$ cat src/rtl/pc_redirect_unit.sv
// Fetch PC owner: drives a single-outstanding fetch handshake and redirects on taken branch/jump.
// Request issues 1 cycle after reset; a held instruction under stall blocks new requests; flush overrides stall.
module pc_redirect_unit #(
  parameter int              XLEN     = 32,
  parameter logic [XLEN-1:0] RESET_PC = '0
) (
  input  logic            clk,
  input  logic            rst_n,
  input  logic            br_valid,
  input  logic            is_branch,
  input  logic            is_jal,
  input  logic            is_jalr,
  input  logic            cond_ok,
  input  logic [XLEN-1:0] br_pc,
  input  logic [XLEN-1:0] imm,
  input  logic [XLEN-1:0] rs1,
  input  logic            stall,
  output logic            fetch_req,
  output logic [XLEN-1:0] fetch_addr,
  input  logic            fetch_gnt,
  input  logic            fetch_rvalid,
  input  logic [31:0]     fetch_rdata,
  output logic            inst_valid,
  output logic [31:0]     inst_out,
  output logic [XLEN-1:0] inst_pc,
  output logic            flush,
  output logic [XLEN-1:0] link_addr,
  output logic            misalign
);

  typedef enum logic [1:0] {S_IDLE, S_REQ, S_WAIT, S_DROP} state_t;

  state_t          state, state_nxt;
  logic [XLEN-1:0] pc, pc_nxt;
  logic [XLEN-1:0] target_sum, target;
  logic            taken, aligned, accept, capture;

  assign taken      = br_valid & ((is_branch & cond_ok) | is_jal | is_jalr);
  assign target_sum = (is_jalr ? rs1 : br_pc) + imm;
  assign target     = is_jalr ? {target_sum[XLEN-1:1], 1'b0} : target_sum;
  assign aligned    = (target[1:0] == 2'b00);
  assign flush      = taken & aligned;
  assign link_addr  = br_pc + XLEN'(4);
  assign fetch_addr = pc;

  assign accept  = fetch_req & fetch_gnt;
  assign capture = (state == S_WAIT) & fetch_rvalid & ~flush;

  always_comb begin
    state_nxt = state;
    fetch_req = 1'b0;
    case (state)
      S_IDLE: state_nxt = S_REQ;
      S_REQ: begin
        fetch_req = ~inst_valid | ~stall;
        if (fetch_req && fetch_gnt) state_nxt = flush ? S_DROP : S_WAIT;
      end
      S_WAIT: begin
        // A response arriving with the flush is dropped here; otherwise the DROP state eats it later.
        if (fetch_rvalid)  state_nxt = S_REQ;
        else if (flush)    state_nxt = S_DROP;
      end
      S_DROP: if (fetch_rvalid) state_nxt = S_REQ;
      default: state_nxt = S_IDLE;
    endcase
  end

  always_comb begin
    pc_nxt = pc;
    if (flush)       pc_nxt = target;
    else if (accept) pc_nxt = pc + XLEN'(4);
  end

  always_ff @(posedge clk or negedge rst_n) begin
    if (!rst_n) begin
      state      <= S_IDLE;
      pc         <= RESET_PC;
      inst_valid <= 1'b0;
      inst_out   <= '0;
      inst_pc    <= '0;
      misalign   <= 1'b0;
    end else begin
      state    <= state_nxt;
      pc       <= pc_nxt;
      misalign <= taken & ~aligned;
      if (flush) begin
        inst_valid <= 1'b0;
      end else if (capture) begin
        inst_valid <= 1'b1;
        inst_out   <= fetch_rdata;
        inst_pc    <= pc - XLEN'(4);
      end else if (!stall) begin
        inst_valid <= 1'b0;
      end
    end
  end

endmodule

$ cat config.mk
export PLATFORM = ihp-sg13g2
export DESIGN_NAME = pc_redirect_unit
export DESIGN_NICKNAME = d
export VERILOG_FILES = /design/src/rtl/pc_redirect_unit.sv
export SDC_FILE = /design/constraint.sdc
export NUM_CORES = 1
export LEC_CHECK = 0
export ABC_AREA = 0
export BUFFER_PORTS_ARGS = -buffer_cell sg13g2_buf_4
export CAP_MARGIN = 15
export CORE_ASPECT_RATIO = 0.5
export CORE_MARGIN = 35
export CORE_UTILIZATION = 53
export DETAILED_ROUTE_END_ITERATION = 8
export GPL_ROUTABILITY_DRIVEN = 0
export HOLD_SLACK_MARGIN = 0.03
export PLACE_DENSITY = 0.83
export SLEW_MARGIN = 10
export SYNTH_ARGS = -nofsm -noshare
export SYNTH_HDL_FRONTEND = slang
export SYNTH_SLANG_ARGS = --single-unit
$ cat constraint.sdc
create_clock -name clk -period 4.69 [get_ports clk]
set_clock_uncertainty 0.05 [all_clocks]
set_input_delay 0.938 -clock clk [delete_from_list [all_inputs] [get_ports clk]]
set_output_delay 0.938 -clock clk [all_outputs]
set_load 0.02 [all_outputs]
$ cat ihp-sg13g2_excerpts/config.mk
# Excerpt of ihp-sg13g2/config.mk
# A value set with ?= is a default, which the design's own settings replace.
export DONT_USE_CELLS += \
sg13g2_lgcp_1 \
sg13g2_sighold \
sg13g2_slgcp_1 \
sg13g2_dfrbp_2
export MIN_ROUTING_LAYER    ?= Metal2
export MAX_ROUTING_LAYER    ?= Metal5
$ cat ihp-sg13g2_excerpts/tech.lef
# Excerpt of ihp-sg13g2/lef/sg13g2_tech.lef
LAYER Metal2
  TYPE ROUTING ;
  DIRECTION VERTICAL ;
  PITCH 0.48 ;
  WIDTH 0.20 ;
END Metal2
LAYER Metal3
  TYPE ROUTING ;
  DIRECTION HORIZONTAL ;
  PITCH 0.42 ;
  WIDTH 0.20 ;
END Metal3
LAYER Metal4
  TYPE ROUTING ;
  DIRECTION VERTICAL ;
  PITCH 0.48 ;
  WIDTH 0.20 ;
END Metal4
LAYER Metal5
  TYPE ROUTING ;
  DIRECTION HORIZONTAL ;
  PITCH 0.42 ;
  WIDTH 0.20 ;
END Metal5
# Excerpt of ihp-sg13g2/lef/sg13g2_stdcell.lef
SITE CoreSite
  CLASS CORE ;
  SIZE 0.48 BY 3.78 ;
END CoreSite
$ cat ihp-sg13g2_excerpts/setRC.tcl
# Excerpt of ihp-sg13g2/setRC.tcl
# kohm/um and pF/um, for estimates until the routed wires are extracted.
set_layer_rc -layer Metal2 -resistance 2.53519E-03 -capacitance 1.69121E-04
set_layer_rc -layer Metal3 -resistance 1.54329E-03 -capacitance 1.82832E-04
set_layer_rc -layer Metal4 -resistance 6.31424E-04 -capacitance 1.66454E-04
set_layer_rc -layer Metal5 -resistance 6.84051E-04 -capacitance 8.57431E-05
set_wire_rc -signal -resistance 2.07259E-03 -capacitance 1.73072E-04
set_wire_rc -clock -resistance 2.48603E-03 -capacitance 1.44812E-04
$ cat ihp-sg13g2_excerpts/cells.lib
/* Excerpt of the cell library that the flow read, with its values unchanged. Cells: for some kinds
   of gate, the type with the most instances after synthesis (run 1). Some cells of the worst setup
   path after synthesis (run 1) are included. Some of that path's arcs have their delay table, in
   full. Other cells, attributes and tables are omitted. */
/* ihp-sg13g2/lib/sg13g2_stdcell_typ_1p20V_25C.lib */
library (sg13g2_stdcell_typ_1p20V_25C) {
  delay_model : table_lookup;
  capacitive_load_unit (1,pf);
  leakage_power_unit : "1pW";
  time_unit : "1ns";
  voltage_unit : "1V";
  nom_temperature : 25;
  nom_voltage : 1.2;
  operating_conditions (sg13g2_stdcell_typ_1p20V_25C) {
    process : 1;
    temperature : 25;
    voltage : 1.2;
  }
  lu_table_template (TIMING_DELAY_7x7ds1) {
    variable_1 : input_net_transition;
    variable_2 : total_output_net_capacitance;
  }
  cell (sg13g2_a21oi_1) {
    area : 9.072;
    cell_leakage_power : 114.477;
    pin (Y) {
      direction : "output";
      function : "!((A1*A2)+B1)";
    }
    pin (A1) {
      direction : "input";
      capacitance : 0.00301392;
    }
    pin (A2) {
      direction : "input";
      capacitance : 0.00304949;
    }
    pin (B1) {
      direction : "input";
      capacitance : 0.00287829;
    }
  }
  cell (sg13g2_and4_1) {
    area : 14.5152;
    pin (X) {
      direction : "output";
      function : "(A*B*C*D)";
      timing () {
        related_pin : "A";
        timing_sense : positive_unate;
        timing_type : combinational;
        cell_rise (TIMING_DELAY_7x7ds1) {
          index_1 ("0.0186, 0.0966, 0.174, 0.3294, 0.6408, 1.263, 2.5074");
          index_2 ("0.001, 0.0234, 0.039, 0.0648, 0.108, 0.18, 0.3");
          values ( \
            "0.113783, 0.19665, 0.242218, 0.314731, 0.434768, 0.634549, 0.966897", \
            "0.14386, 0.227413, 0.2729, 0.345443, 0.465448, 0.665044, 0.997441", \
            "0.168425, 0.252895, 0.298685, 0.371451, 0.491633, 0.691146, 1.02355", \
            "0.205512, 0.291996, 0.338017, 0.410977, 0.531537, 0.730977, 1.06367", \
            "0.258575, 0.351427, 0.397371, 0.469836, 0.589715, 0.788515, 1.12142", \
            "0.332953, 0.439785, 0.486001, 0.559043, 0.678693, 0.87797, 1.20978", \
            "0.438103, 0.566954, 0.618976, 0.693217, 0.813993, 1.01386, 1.3455" \
          );
        }
      }
    }
    pin (A) {
      direction : "input";
      capacitance : 0.00236977;
    }
    pin (B) {
      direction : "input";
      capacitance : 0.00249579;
    }
    pin (C) {
      direction : "input";
      capacitance : 0.00249119;
    }
    pin (D) {
      direction : "input";
      capacitance : 0.00249915;
    }
  }
  cell (sg13g2_dfrbpq_1) {
    area : 48.9888;
    cell_leakage_power : 510.516;
    pin (Q) {
      direction : "output";
      function : "IQ";
    }
    pin (CLK) {
      direction : "input";
      capacitance : 0.00276968;
    }
    pin (D) {
      direction : "input";
      capacitance : 0.00141962;
    }
    pin (RESET_B) {
      direction : "input";
      capacitance : 0.00508666;
    }
    ff (IQ,IQN) {
      clear : "RESET_B'";
      clocked_on : "CLK";
      next_state : "D";
    }
  }
  cell (sg13g2_nand3_1) {
    area : 9.072;
    pin (Y) {
      direction : "output";
      function : "!(A*B*C)";
      timing () {
        related_pin : "C";
        timing_sense : negative_unate;
        timing_type : combinational;
        cell_fall (TIMING_DELAY_7x7ds1) {
          index_1 ("0.0186, 0.0966, 0.174, 0.3294, 0.6408, 1.263, 2.5074");
          index_2 ("0.001, 0.0234, 0.039, 0.0648, 0.108, 0.18, 0.3");
          values ( \
            "0.0571511, 0.192513, 0.285443, 0.439264, 0.696317, 1.12471, 1.839", \
            "0.0828929, 0.223763, 0.317191, 0.471129, 0.728545, 1.15743, 1.87152", \
            "0.099889, 0.250183, 0.344842, 0.499122, 0.756678, 1.18554, 1.8998", \
            "0.123249, 0.295429, 0.395541, 0.55316, 0.811579, 1.24064, 1.95658", \
            "0.153729, 0.37037, 0.482429, 0.65214, 0.919915, 1.35218, 2.06685", \
            "0.191117, 0.4857, 0.621321, 0.817591, 1.11162, 1.56554, 2.29138", \
            "0.248953, 0.650458, 0.832689, 1.07665, 1.42319, 1.93123, 2.70611" \
          );
        }
      }
    }
    pin (A) {
      direction : "input";
      capacitance : 0.00287977;
    }
    pin (B) {
      direction : "input";
      capacitance : 0.00300949;
    }
    pin (C) {
      direction : "input";
      capacitance : 0.00297917;
    }
  }
  cell (sg13g2_nor2_1) {
    area : 7.2576;
    cell_leakage_power : 82.9235;
    pin (Y) {
      direction : "output";
      function : "!(A+B)";
    }
    pin (A) {
      direction : "input";
      capacitance : 0.00304068;
    }
    pin (B) {
      direction : "input";
      capacitance : 0.00291906;
    }
  }
  cell (sg13g2_xnor2_1) {
    area : 14.5152;
    cell_leakage_power : 194.767;
    pin (Y) {
      direction : "output";
      function : "!(A^B)";
    }
    pin (A) {
      direction : "input";
      capacitance : 0.00562179;
    }
    pin (B) {
      direction : "input";
      capacitance : 0.00508831;
    }
  }
}
Word-level counts from Yosys, hierarchy flattened
Cells that the tools add are included.
{"block": "word_totals", "reg_bits": 100, "out_inout_bits": 132, "wordCells": 51}
{"block": "classes", "addsub": 4, "eq_ne": 7, "mux": 14, "n_bitwise": 14, "reduce_logical": 6}
{"cell": "2-to-1 mux 32 bit", "n": 3}
{"cell": "adder 32 x 3 -> 32 bit (second input constant)", "n": 2}
{"cell": "adder 32 bit", "n": 1}
{"cell": "subtractor 32 x 3 -> 32 bit (second input constant)", "n": 1}
{"cell": "2-to-1 mux 2 bit", "n": 4}
{"cell": "case mux 2 bit (4 select lines)", "n": 1}
{"cell": "AND 1 bit", "n": 7}
{"cell": "2-to-1 mux 1 bit", "n": 6}
{"cell": "== test 2 bit (second input constant)", "n": 2}
{"cell": "logical NOT 2 bit", "n": 2}
{"cell": "!= test 2 bit (second input constant)", "n": 2}
{"cell": "NOT 1 bit", "n": 4}
{"cell": "!= test 3 x 1 -> 1 bit (second input constant)", "n": 1}
{"cell": "!= test 3 bit (second input constant)", "n": 1}
{"cell": "OR 1 bit", "n": 3}
{"cell": "AND reduction 3 bit", "n": 1}
{"cell": "== test 2 x 1 -> 1 bit (second input constant)", "n": 1}
{"cell": "AND reduction 2 bit", "n": 1}
{"cell": "nonzero test 2 bit", "n": 1}
{"cell": "logical AND 1 bit", "n": 1}

Depth between registers and ports, before layout
Gate-level depths: netlist (run 1).
{"block": "depth", "ltp_word": 9, "depth_mapped": 18}

Least setup slack after synthesis (run 1)
OpenSTA, ideal clock, no wires.
{"block": "synth_timing", "path_type": "in2out", "startpoint": "input br_pc[3]", "endpoint": "output link_addr[29]", "t_arrival_ns": 3.102, "t_required_ns": 3.702, "path_slack_ns": 0.600, "path_stages": 17, "path_buffers": 4, "cell_sequence": "buf_1 > and4_1 > and3_1 > buf_1 > and4_1 > buf_1 > and4_1 > and2_1 > and3_1 > and3_1 > and2_1 > buf_1 > and3_1 > nand2_1 > nor2_1 > nand3_1 > xnor2_1"}
{"block": "synth_between", "elab_chain_cells": 1}
{"element": "start, declared", "line_no": "14", "text": "input logic [XLEN-1:0] br_pc,"}
{"element": "adder 32 x 3 -> 32 bit", "line_no": "43", "text": "assign link_addr = br_pc + XLEN'(4);"}
{"element": "end, declared", "line_no": "27", "text": "output logic [XLEN-1:0] link_addr,"}
No other way between the ends.

Worst setup path after layout (run 1)
{"block": "layout_timing", "startpoint": "input br_pc[4]", "endpoint": "output link_addr[29]"}
The elaborated chain is that of the path after synthesis.

Use of the excerpt's cells after synthesis (run 1)
{"cell_type": "dfrbpq_1", "n": 96, "total_area_um2": 4702.9}
{"cell_type": "xnor2_1", "n": 93, "total_area_um2": 1349.9}
{"cell_type": "nor2_1", "n": 86, "total_area_um2": 624.2}
{"cell_type": "a21oi_1", "n": 72, "total_area_um2": 653.2}
{"cell_type": "nand3_1", "n": 21, "total_area_um2": 190.5}
{"cell_type": "and4_1", "n": 11, "total_area_um2": 159.7}
{"cell_type": "other types (29)", "n": 474, "total_area_um2": 5170.6}
{"cell_type": "all cells", "n": 853, "total_area_um2": 12850.9}

Worst setup path after synthesis (run 1), arc by arc
OpenSTA, ideal clock, no wires.
{"block": "synth_path_start", "path_type": "in2out", "port_arrival_ns": 0.9380}
{"cell_type": "buf_1", "pins": "A to X", "edges": "rise to rise", "input_slew_ns": 0.0000, "fanout": 6, "load_cap_pF": 0.0193, "arc_delay_ns": 0.0952}
{"cell_type": "and4_1", "pins": "A to X", "edges": "rise to rise", "input_slew_ns": 0.0871, "fanout": 3, "load_cap_pF": 0.0109, "arc_delay_ns": 0.1771}
{"cell_type": "and3_1", "pins": "C to X", "edges": "rise to rise", "input_slew_ns": 0.0694, "fanout": 1, "load_cap_pF": 0.0023, "arc_delay_ns": 0.1262}
{"cell_type": "buf_1", "pins": "A to X", "edges": "rise to rise", "input_slew_ns": 0.0299, "fanout": 4, "load_cap_pF": 0.0140, "arc_delay_ns": 0.0926}
{"cell_type": "and4_1", "pins": "D to X", "edges": "rise to rise", "input_slew_ns": 0.0665, "fanout": 1, "load_cap_pF": 0.0023, "arc_delay_ns": 0.1616}
{"cell_type": "buf_1", "pins": "A to X", "edges": "rise to rise", "input_slew_ns": 0.0378, "fanout": 4, "load_cap_pF": 0.0140, "arc_delay_ns": 0.0960}
{"cell_type": "and4_1", "pins": "D to X", "edges": "rise to rise", "input_slew_ns": 0.0666, "fanout": 2, "load_cap_pF": 0.0078, "arc_delay_ns": 0.1821}
{"cell_type": "and2_1", "pins": "B to X", "edges": "rise to rise", "input_slew_ns": 0.0580, "fanout": 3, "load_cap_pF": 0.0109, "arc_delay_ns": 0.1170}
{"cell_type": "and3_1", "pins": "C to X", "edges": "rise to rise", "input_slew_ns": 0.0575, "fanout": 3, "load_cap_pF": 0.0109, "arc_delay_ns": 0.1509}
{"cell_type": "and3_1", "pins": "C to X", "edges": "rise to rise", "input_slew_ns": 0.0622, "fanout": 2, "load_cap_pF": 0.0078, "arc_delay_ns": 0.1422}
{"cell_type": "and2_1", "pins": "B to X", "edges": "rise to rise", "input_slew_ns": 0.0506, "fanout": 1, "load_cap_pF": 0.0023, "arc_delay_ns": 0.0875}
{"cell_type": "buf_1", "pins": "A to X", "edges": "rise to rise", "input_slew_ns": 0.0245, "fanout": 4, "load_cap_pF": 0.0134, "arc_delay_ns": 0.0887}
{"cell_type": "and3_1", "pins": "B to X", "edges": "rise to rise", "input_slew_ns": 0.0643, "fanout": 2, "load_cap_pF": 0.0083, "arc_delay_ns": 0.1418}
{"cell_type": "nand2_1", "pins": "B to Y", "edges": "rise to fall", "input_slew_ns": 0.0527, "fanout": 3, "load_cap_pF": 0.0110, "arc_delay_ns": 0.0897}
{"cell_type": "nor2_1", "pins": "B to Y", "edges": "fall to rise", "input_slew_ns": 0.0756, "fanout": 3, "load_cap_pF": 0.0114, "arc_delay_ns": 0.1180}
{"cell_type": "nand3_1", "pins": "C to Y", "edges": "rise to fall", "input_slew_ns": 0.1183, "fanout": 1, "load_cap_pF": 0.0051, "arc_delay_ns": 0.1137}
{"cell_type": "xnor2_1", "pins": "B to Y", "edges": "fall to rise", "input_slew_ns": 0.0728, "fanout": 1, "load_cap_pF": 0.0200, "arc_delay_ns": 0.1842}
{"block": "synth_capture", "t_arrival_ns": 3.1025, "t_required_ns": 3.7020, "path_slack_ns": 0.5995}

==> results.yml, run 1 <==
outcome:
  status: "complete, but fails checks"
  violations: "max-fanout violations"
floorplan:
  coreArea_um2: 23300
  rows: 28
  die_h_um: 180
  die-area_um2: 52300
  n_tap_cell: 0
  initial_core_util_pct: 55.2
  io-pin-count: 270
  die_x_um: 290
clocking:
  cts_sinks: 96
  holdBufCountCts: 0
  htree_levels: 4
  root_buffer: "buf_8"
  post-cts-setup-buffers: 0
  clk_pin_slew_ns: 0.03
  clockBufferDepth: 2
  ctsResizeCount: 0
  cts_inserted_buffers: 17
  clkLatencyLatePin_ns: 0.29
  cts_tree: "built"
cells_and_area:
  final_cell_mix: "buf_4 (265), dfrbpq_1 (96), xnor2_1 (93), nor2_1 (86), a21oi_1 (72)"
  layout.cells.most_common: "buf_4"
  final_core_util_pct: 73.9
  drive_gt1_share_pct: 26.1
  antenna_cells: 0
  stdcell_count: 1115
  final_nets: 1255
  syn_to_final_growth_pct: 33.8
placed_design:
  placed_cells: 1098
  io_buffers: 265
  hpwlAfterDp_um: 31100
sta:
  maxSlewViolCount: 0
  period_minus_slack_ns: 4.28
  drv_fanout: 1
  worst_pin_slew_ns: 0.324
  finalSetupViolCount: 0
  rsz0062_at_grt: "no"
  fmax_ghz: 0.233
  setup_tns_ns: 0
  fin_crit_sh_pct: 91.3
  timing.final.hold_violations: 0
  max_slew_margin_pct: 87.1
  fin_hold_ws_ns: 0.251
critical_path:
  crit_arrival_ns: 3.30
  critPathBufInv: 2
  max_stage_delay_ns: 0.25
  rr_startpoint: "fetch_addr[2]$_DFFE_PN0P_"
  cpMostUsedCell: "and3_1"
  worstRegToRegCells: 13
  reg2reg_to: "inst_pc[31]$_DFFE_PN0P_"
  crit_cells: 15
  crit_fanout: 5
  r2r_slack_ns: 1.69
  cp_slowest_cell: "and4_1"
  worstPathCellList: "buf_4 > and4_1 > and3_1 > and4_1 > and4_1 > and2_1 > and3_1 > and3_1 > and2_1 > and3_1 > nand2_1 > nor2_1 > nand3_1 > xnor2_1 > buf_4"
  worstSetupStartpointType: "input pin"
  crit_family: "simple AND/OR/NAND/NOR gates"
  crit_required_ns: 3.70
  end_kind: "output port"
  critPathKind: "input pin to output port"
synth:
  synth_compound_area_share_pct: 12.6
  yosys_warnings: 1
  ys_types: 35
  synthSimpleGateAreaFrac_pct: 20.4
  ys_seq_area_share_pct: 36.6
  synth_mux_area_share_pct: 9.18
  synth.cell_area_um2: 12900
  ys_ff_latch: 96
  synth_xor_area_share_pct: 15.1
  netlist_instances: 853
  syn_avg_cell_area_um2: 15.1
  synth_comb_area_leader: "simple AND/OR/NAND/NOR gates"
pwr:
  p_per_area_nw_per_um2: 231
  p_leak_nw: 517
  ir_drop_uv: 2720
drt:
  num_vias: 6852
  wl_metal3_um: 14200
  drtIter0Drc: 383
  ant_nets: 0
  drc: 0
  post_drt_wl_per_cell_um: 32.5
  first_pass_iters: 5
  wirelength_um: 36300
  wl_metal2_um: 21200
  wl_metal4_um: 832
  vias_per_cell: 6.15
min_path:
  hp-start: "inst_pc[10]$_DFFE_PN0P_"
  min_to: "inst_pc[10]$_DFFE_PN0P_"
  hold_depth: 2
  hold_class: "flop to flop"
global_route:
  grt_antenna_before_repair: 0
  grt_max_degree: 17
  grt_pass1_vias: 6747
  grt_pass1_wl_um: 52400
  grt_overflow: 0
  grtUsageTotal_pct: 8.76
flow_run:
  cap_viol_max_count: 0
kinds of logic (layout without fill, tap and decap cells):
group	count (synthesis)	count (layout)
AOI/OAI and AO/OA	164	164
xor gates and xnor gates	134	134
and+or+nand+nor	293	293
DFF	96	96
buffers and inverters	100	359
other	1	4
muxes	65	65
per-stage QoR:
| stage | cell area (µm²) | setup slack [ns] | power [mW] |
|---|---|---|---|
| finish | 17200 | 0.407 | 3.98 |
| global route | 17200 | 0.218 | 4.16 |
| CTS | 17200 | 0.426 | 4.01 |
| detailed placement | 16400 | 0.436 | 3.25 |
| global placement | 16400 | 0.559 | 3.20 |
| floorplan | 12900 | 0.600 | 2.51 |
where the power goes:
group          switching, mW  internal (mW)
Combinational          0.712          0.703
Sequential             0.219           1.60
Clock                  0.232          0.510
synthesized netlist by cell type:
cell,n,area share (%)
a21o_1,16,1.6
a21oi_1,72,5.1
a221oi_1,9,1.0
a22oi_1,12,1.0
and2_1,13,0.92
and3_1,10,0.99
and4_1,11,1.2
buf_1,56,3.2
buf_2,10,0.71
buf_4,5,0.56
buf_8,3,0.55
dfrbpq_1,96,37
inv_1,26,1.1
mux2_1,65,9.2
nand2_1,71,4.0
nand2b_1,8,0.56
nand2b_2,1,0.11
nand3_1,21,1.5
nand3b_1,4,0.40
nand4_1,12,1.0
nor2_1,86,4.9
nor2_2,1,0.085
nor2b_1,12,0.85
nor2b_2,1,0.099
nor3_1,13,0.92
nor3_2,3,0.38
nor4_1,3,0.25
nor4_2,3,0.51
o21ai_1,55,3.9
or2_1,11,0.78
or3_1,7,0.69
or4_1,2,0.23
tielo,1,0.056
xnor2_1,93,11
xor2_1,41,4.6
layout make-up:
type / instances / area [µm²]
multi-input combinational: 656 / 7360
fill: 1069 / 6070
sequential: 96 / 4700
timing repair buffer: 316 / 4220
clock buffer: 17 / 749
inverter: 26 / 142
tie: 4 / 29.0
state kept, by name, indices dropped and copies added, names as in the netlist:
signal / flops
inst_valid: 1
inst_pc: 30
inst_out: 32
state: 2
fetch_addr: 30
misalign: 1
worst reg2reg max path, stage by stage, from the launching register on:
cell and delay, ns:
dfrbpq_1 0.28, or4_1 0.30, nor4_2 0.19, and4_1 0.28
nand4_1 0.32, nor4_2 0.26, nand3b_1 0.26, nor3_2 0.17
nor2b_2 0.19, nand2b_2 0.08, or3_1 0.21, nor3_2 0.10
xnor2_1 0.12, a21oi_1 0.08
worst max-delay path by stage:
| stage | slack (ns) | start | endpoint |
|---|---|---|---|
| 2_1_floorplan | 0.60 | br_pc[3] | link_addr[29] |
| 3_3_place_gp | 0.56 | br_pc[2] | link_addr[29] |
| 3_5_place_dp | 0.44 | br_pc[4] | link_addr[29] |
| 4_1_cts | 0.43 | br_pc[4] | link_addr[29] |
| 5_1_grt | 0.22 | br_pc[2] | link_addr[29] |
| 6_report | 0.41 | br_pc[4] | link_addr[29] |
metal layers:
metal	track usage, %	part of all wire (%)
Metal5	0	0.011
Metal3	12.3	39
Metal4	0.135	2.3
Metal2	23.7	58
(Power assumes the default switching activity.)
==> run 2, diff against run 1 <==
--- a/config.mk
+++ b/config.mk
@@ -6,11 +6,13 @@
 export NUM_CORES = 1
 export LEC_CHECK = 0
 export ABC_AREA = 0
+export ABC_CLOCK_PERIOD_IN_PS = 4690
 export BUFFER_PORTS_ARGS = -buffer_cell sg13g2_buf_4
 export CAP_MARGIN = 15
 export CORE_ASPECT_RATIO = 0.5
-export CORE_MARGIN = 35
+export CORE_MARGIN = 20
 export CORE_UTILIZATION = 53
+export CTS_BUF_LIST = sg13g2_buf_8 sg13g2_buf_16
 export DETAILED_ROUTE_END_ITERATION = 8
 export GPL_ROUTABILITY_DRIVEN = 0
 export HOLD_SLACK_MARGIN = 0.03
==> run 2 against run 1 <==
  * The run still ends with max-fanout violations unresolved
  * Via count shrank 2.4%
  * Wire length shrank 12%
  * Non-clock buffer count shrank 4
  * Sequential share of layout area is essentially flat
  * Count of clock-buffer cells in the layout is the same
  * Global-route usage grew 1.9 points
  * Hold slack lost 0.010 ns
  * First-iteration DRC count shrank 9.9%
  * Sequential cell count is the same
  * Maximum frequency grew 0.28%
  * Sequential power is essentially flat
==> results.yml, run 2 (synthesis results as in run 1) <==
critical_path:
  end_kind: "output port"
  worstRegToRegCells: 13
  crit_arrival_ns: 3.28
  worstSetupStartpointType: "input pin"
  critPathKind: "input pin to output port"
  crit_fanout: 7
  crit_required_ns: 3.70
clocking:
  holdBufCountCts: 0
  cts_tree: "built"
  cts_sinks: 96
  clockBufferDepth: 2
  cts_inserted_buffers: 17
  htree_levels: 4
  clk_pin_slew_ns: 0.03
  ctsResizeCount: 0
  post-cts-setup-buffers: 0
  root_buffer: "buf_8"
  clkLatencyLatePin_ns: 0.29
drt:
  vias_per_cell: 6.02
  ant_nets: 0
  num_vias: 6689
  wl_metal2_um: 17500
  wl_metal3_um: 13500
  drc: 0
  drtIter0Drc: 345
  post_drt_wl_per_cell_um: 28.6
  wl_metal4_um: 804
  wirelength_um: 31800
  first_pass_iters: 5
sta:
  timing.final.hold_violations: 0
  period_minus_slack_ns: 4.27
  setup_tns_ns: 0
  maxSlewViolCount: 0
  fmax_ghz: 0.234
  drv_fanout: 1
  fin_crit_sh_pct: 91.1
  max_slew_margin_pct: 83.9
  worst_pin_slew_ns: 0.404
  rsz0062_at_grt: "no"
  finalSetupViolCount: 0
outcome:
  status: "complete, but fails checks"
  violations: "max-fanout violations"
pwr:
  ir_drop_uv: 6420
  p_leak_nw: 530
  p_per_area_nw_per_um2: 230
  p_total_mw: 3.95
global_route:
  grt_pass1_wl_um: 48200
  grt_antenna_before_repair: 0
  grt_max_degree: 17
  grt_overflow: 0
  grtUsageTotal_pct: 10.6
  grt_pass1_vias: 6898
min_path:
  hold_class: "flop to flop"
  hold_depth: 2
cells_and_area:
  drive_gt1_share_pct: 26.2
  largest_register_ffs: 32
  largest-register: "inst_out"
  final_nets: 1251
  layout.cells.most_common: "buf_4"
  antenna_cells: 0
  fill_cells: 1016
  final_cell_mix: "buf_4 (265), dfrbpq_1 (96), xnor2_1 (93), nor2_1 (86), a21oi_1 (72)"
  syn_to_final_growth_pct: 33.6
floorplan:
  die-area_um2: 39100
  io-pin-count: 270
  die_x_um: 260
  initial_core_util_pct: 55.2
  n_tap_cell: 0
  coreArea_um2: 23300
  rows: 28
  die_h_um: 150
flow_run:
  cap_viol_max_count: 0
placed_design:
  io_buffers: 265
  hpwlAfterDp_um: 27300
## run 2: changes by cell type in the layout (fill, tap and decap cells not counted)
cell,before,now
buf_1,51,47
## run 2: power by group
group	internal [mW]	switching, mW	total (mW)
Combinational	0.702	0.684	1.39
Clock	0.510	0.232	0.742
Sequential	1.60	0.224	1.82
Total	2.81	1.14	3.95
## run 2: through the flow
step / instances / area [µm²] / worst slack (ns) / hold WS, ns / utilization, %
finish: 1111 / 17200 / 0.418 / 0.240 / 73.8
CTS: 1111 / 17200 / 0.422 / 0.240 / 73.8
detailed placement: 1094 / 16400 / 0.427 / 0.231 / 70.6
global placement: 1094 / 16400 / 0.553 / 0.227 / 70.6
global route: 1111 / 17200 / 0.218 / 0.274 / 73.8
floorplan: 856 / 12900 / 0.600 / 0.244 / -
## run 2: layer usage
layer	track usage, %	share of wire, %
Metal2	28.0	55
Metal3	16.0	42
Metal4	0.116	2.5
Metal5	0	0.0094
## run 2: critical path, cell delays in order
cell	delay, ns
buf_4	0.09
and4_1	0.20
and3_1	0.19
and4_1	0.24
and4_1	0.21
and2_1	0.13
and3_1	0.17
and3_1	0.15
and2_1	0.16
and3_1	0.17
nand2_1	0.11
nor2_1	0.15
nand3_1	0.13
xnor2_1	0.12
buf_4	0.13
## run 2: layout make-up
type	instances	area (µm²)	share of cell area, %
clock buffer	17	749	4.36
inverter	26	142	0.824
multi-input combinational	656	7360	42.9
sequential	96	4700	27.4
tie	4	29.0	0.169
timing repair buffer	312	4190	24.4
## run 2: worst paths after layout
kind	slack (ns)	start	end
min reg2reg	0.24	inst_pc[2]$_DFFE_PN0P_	inst_pc[2]$_DFFE_PN0P_
min in group asynchronous	0.79	rst_n	inst_out[11]$_DFFE_PN0P_
max	0.42	br_pc[2]	link_addr[29]
max in group asynchronous	3.03	rst_n	fetch_addr[11]$_DFFE_PN0P_
min	0.24	inst_pc[2]$_DFFE_PN0P_	inst_pc[2]$_DFFE_PN0P_
max reg2reg	1.72	fetch_addr[2]$_DFFE_PN0P_	inst_pc[31]$_DFFE_PN0P_
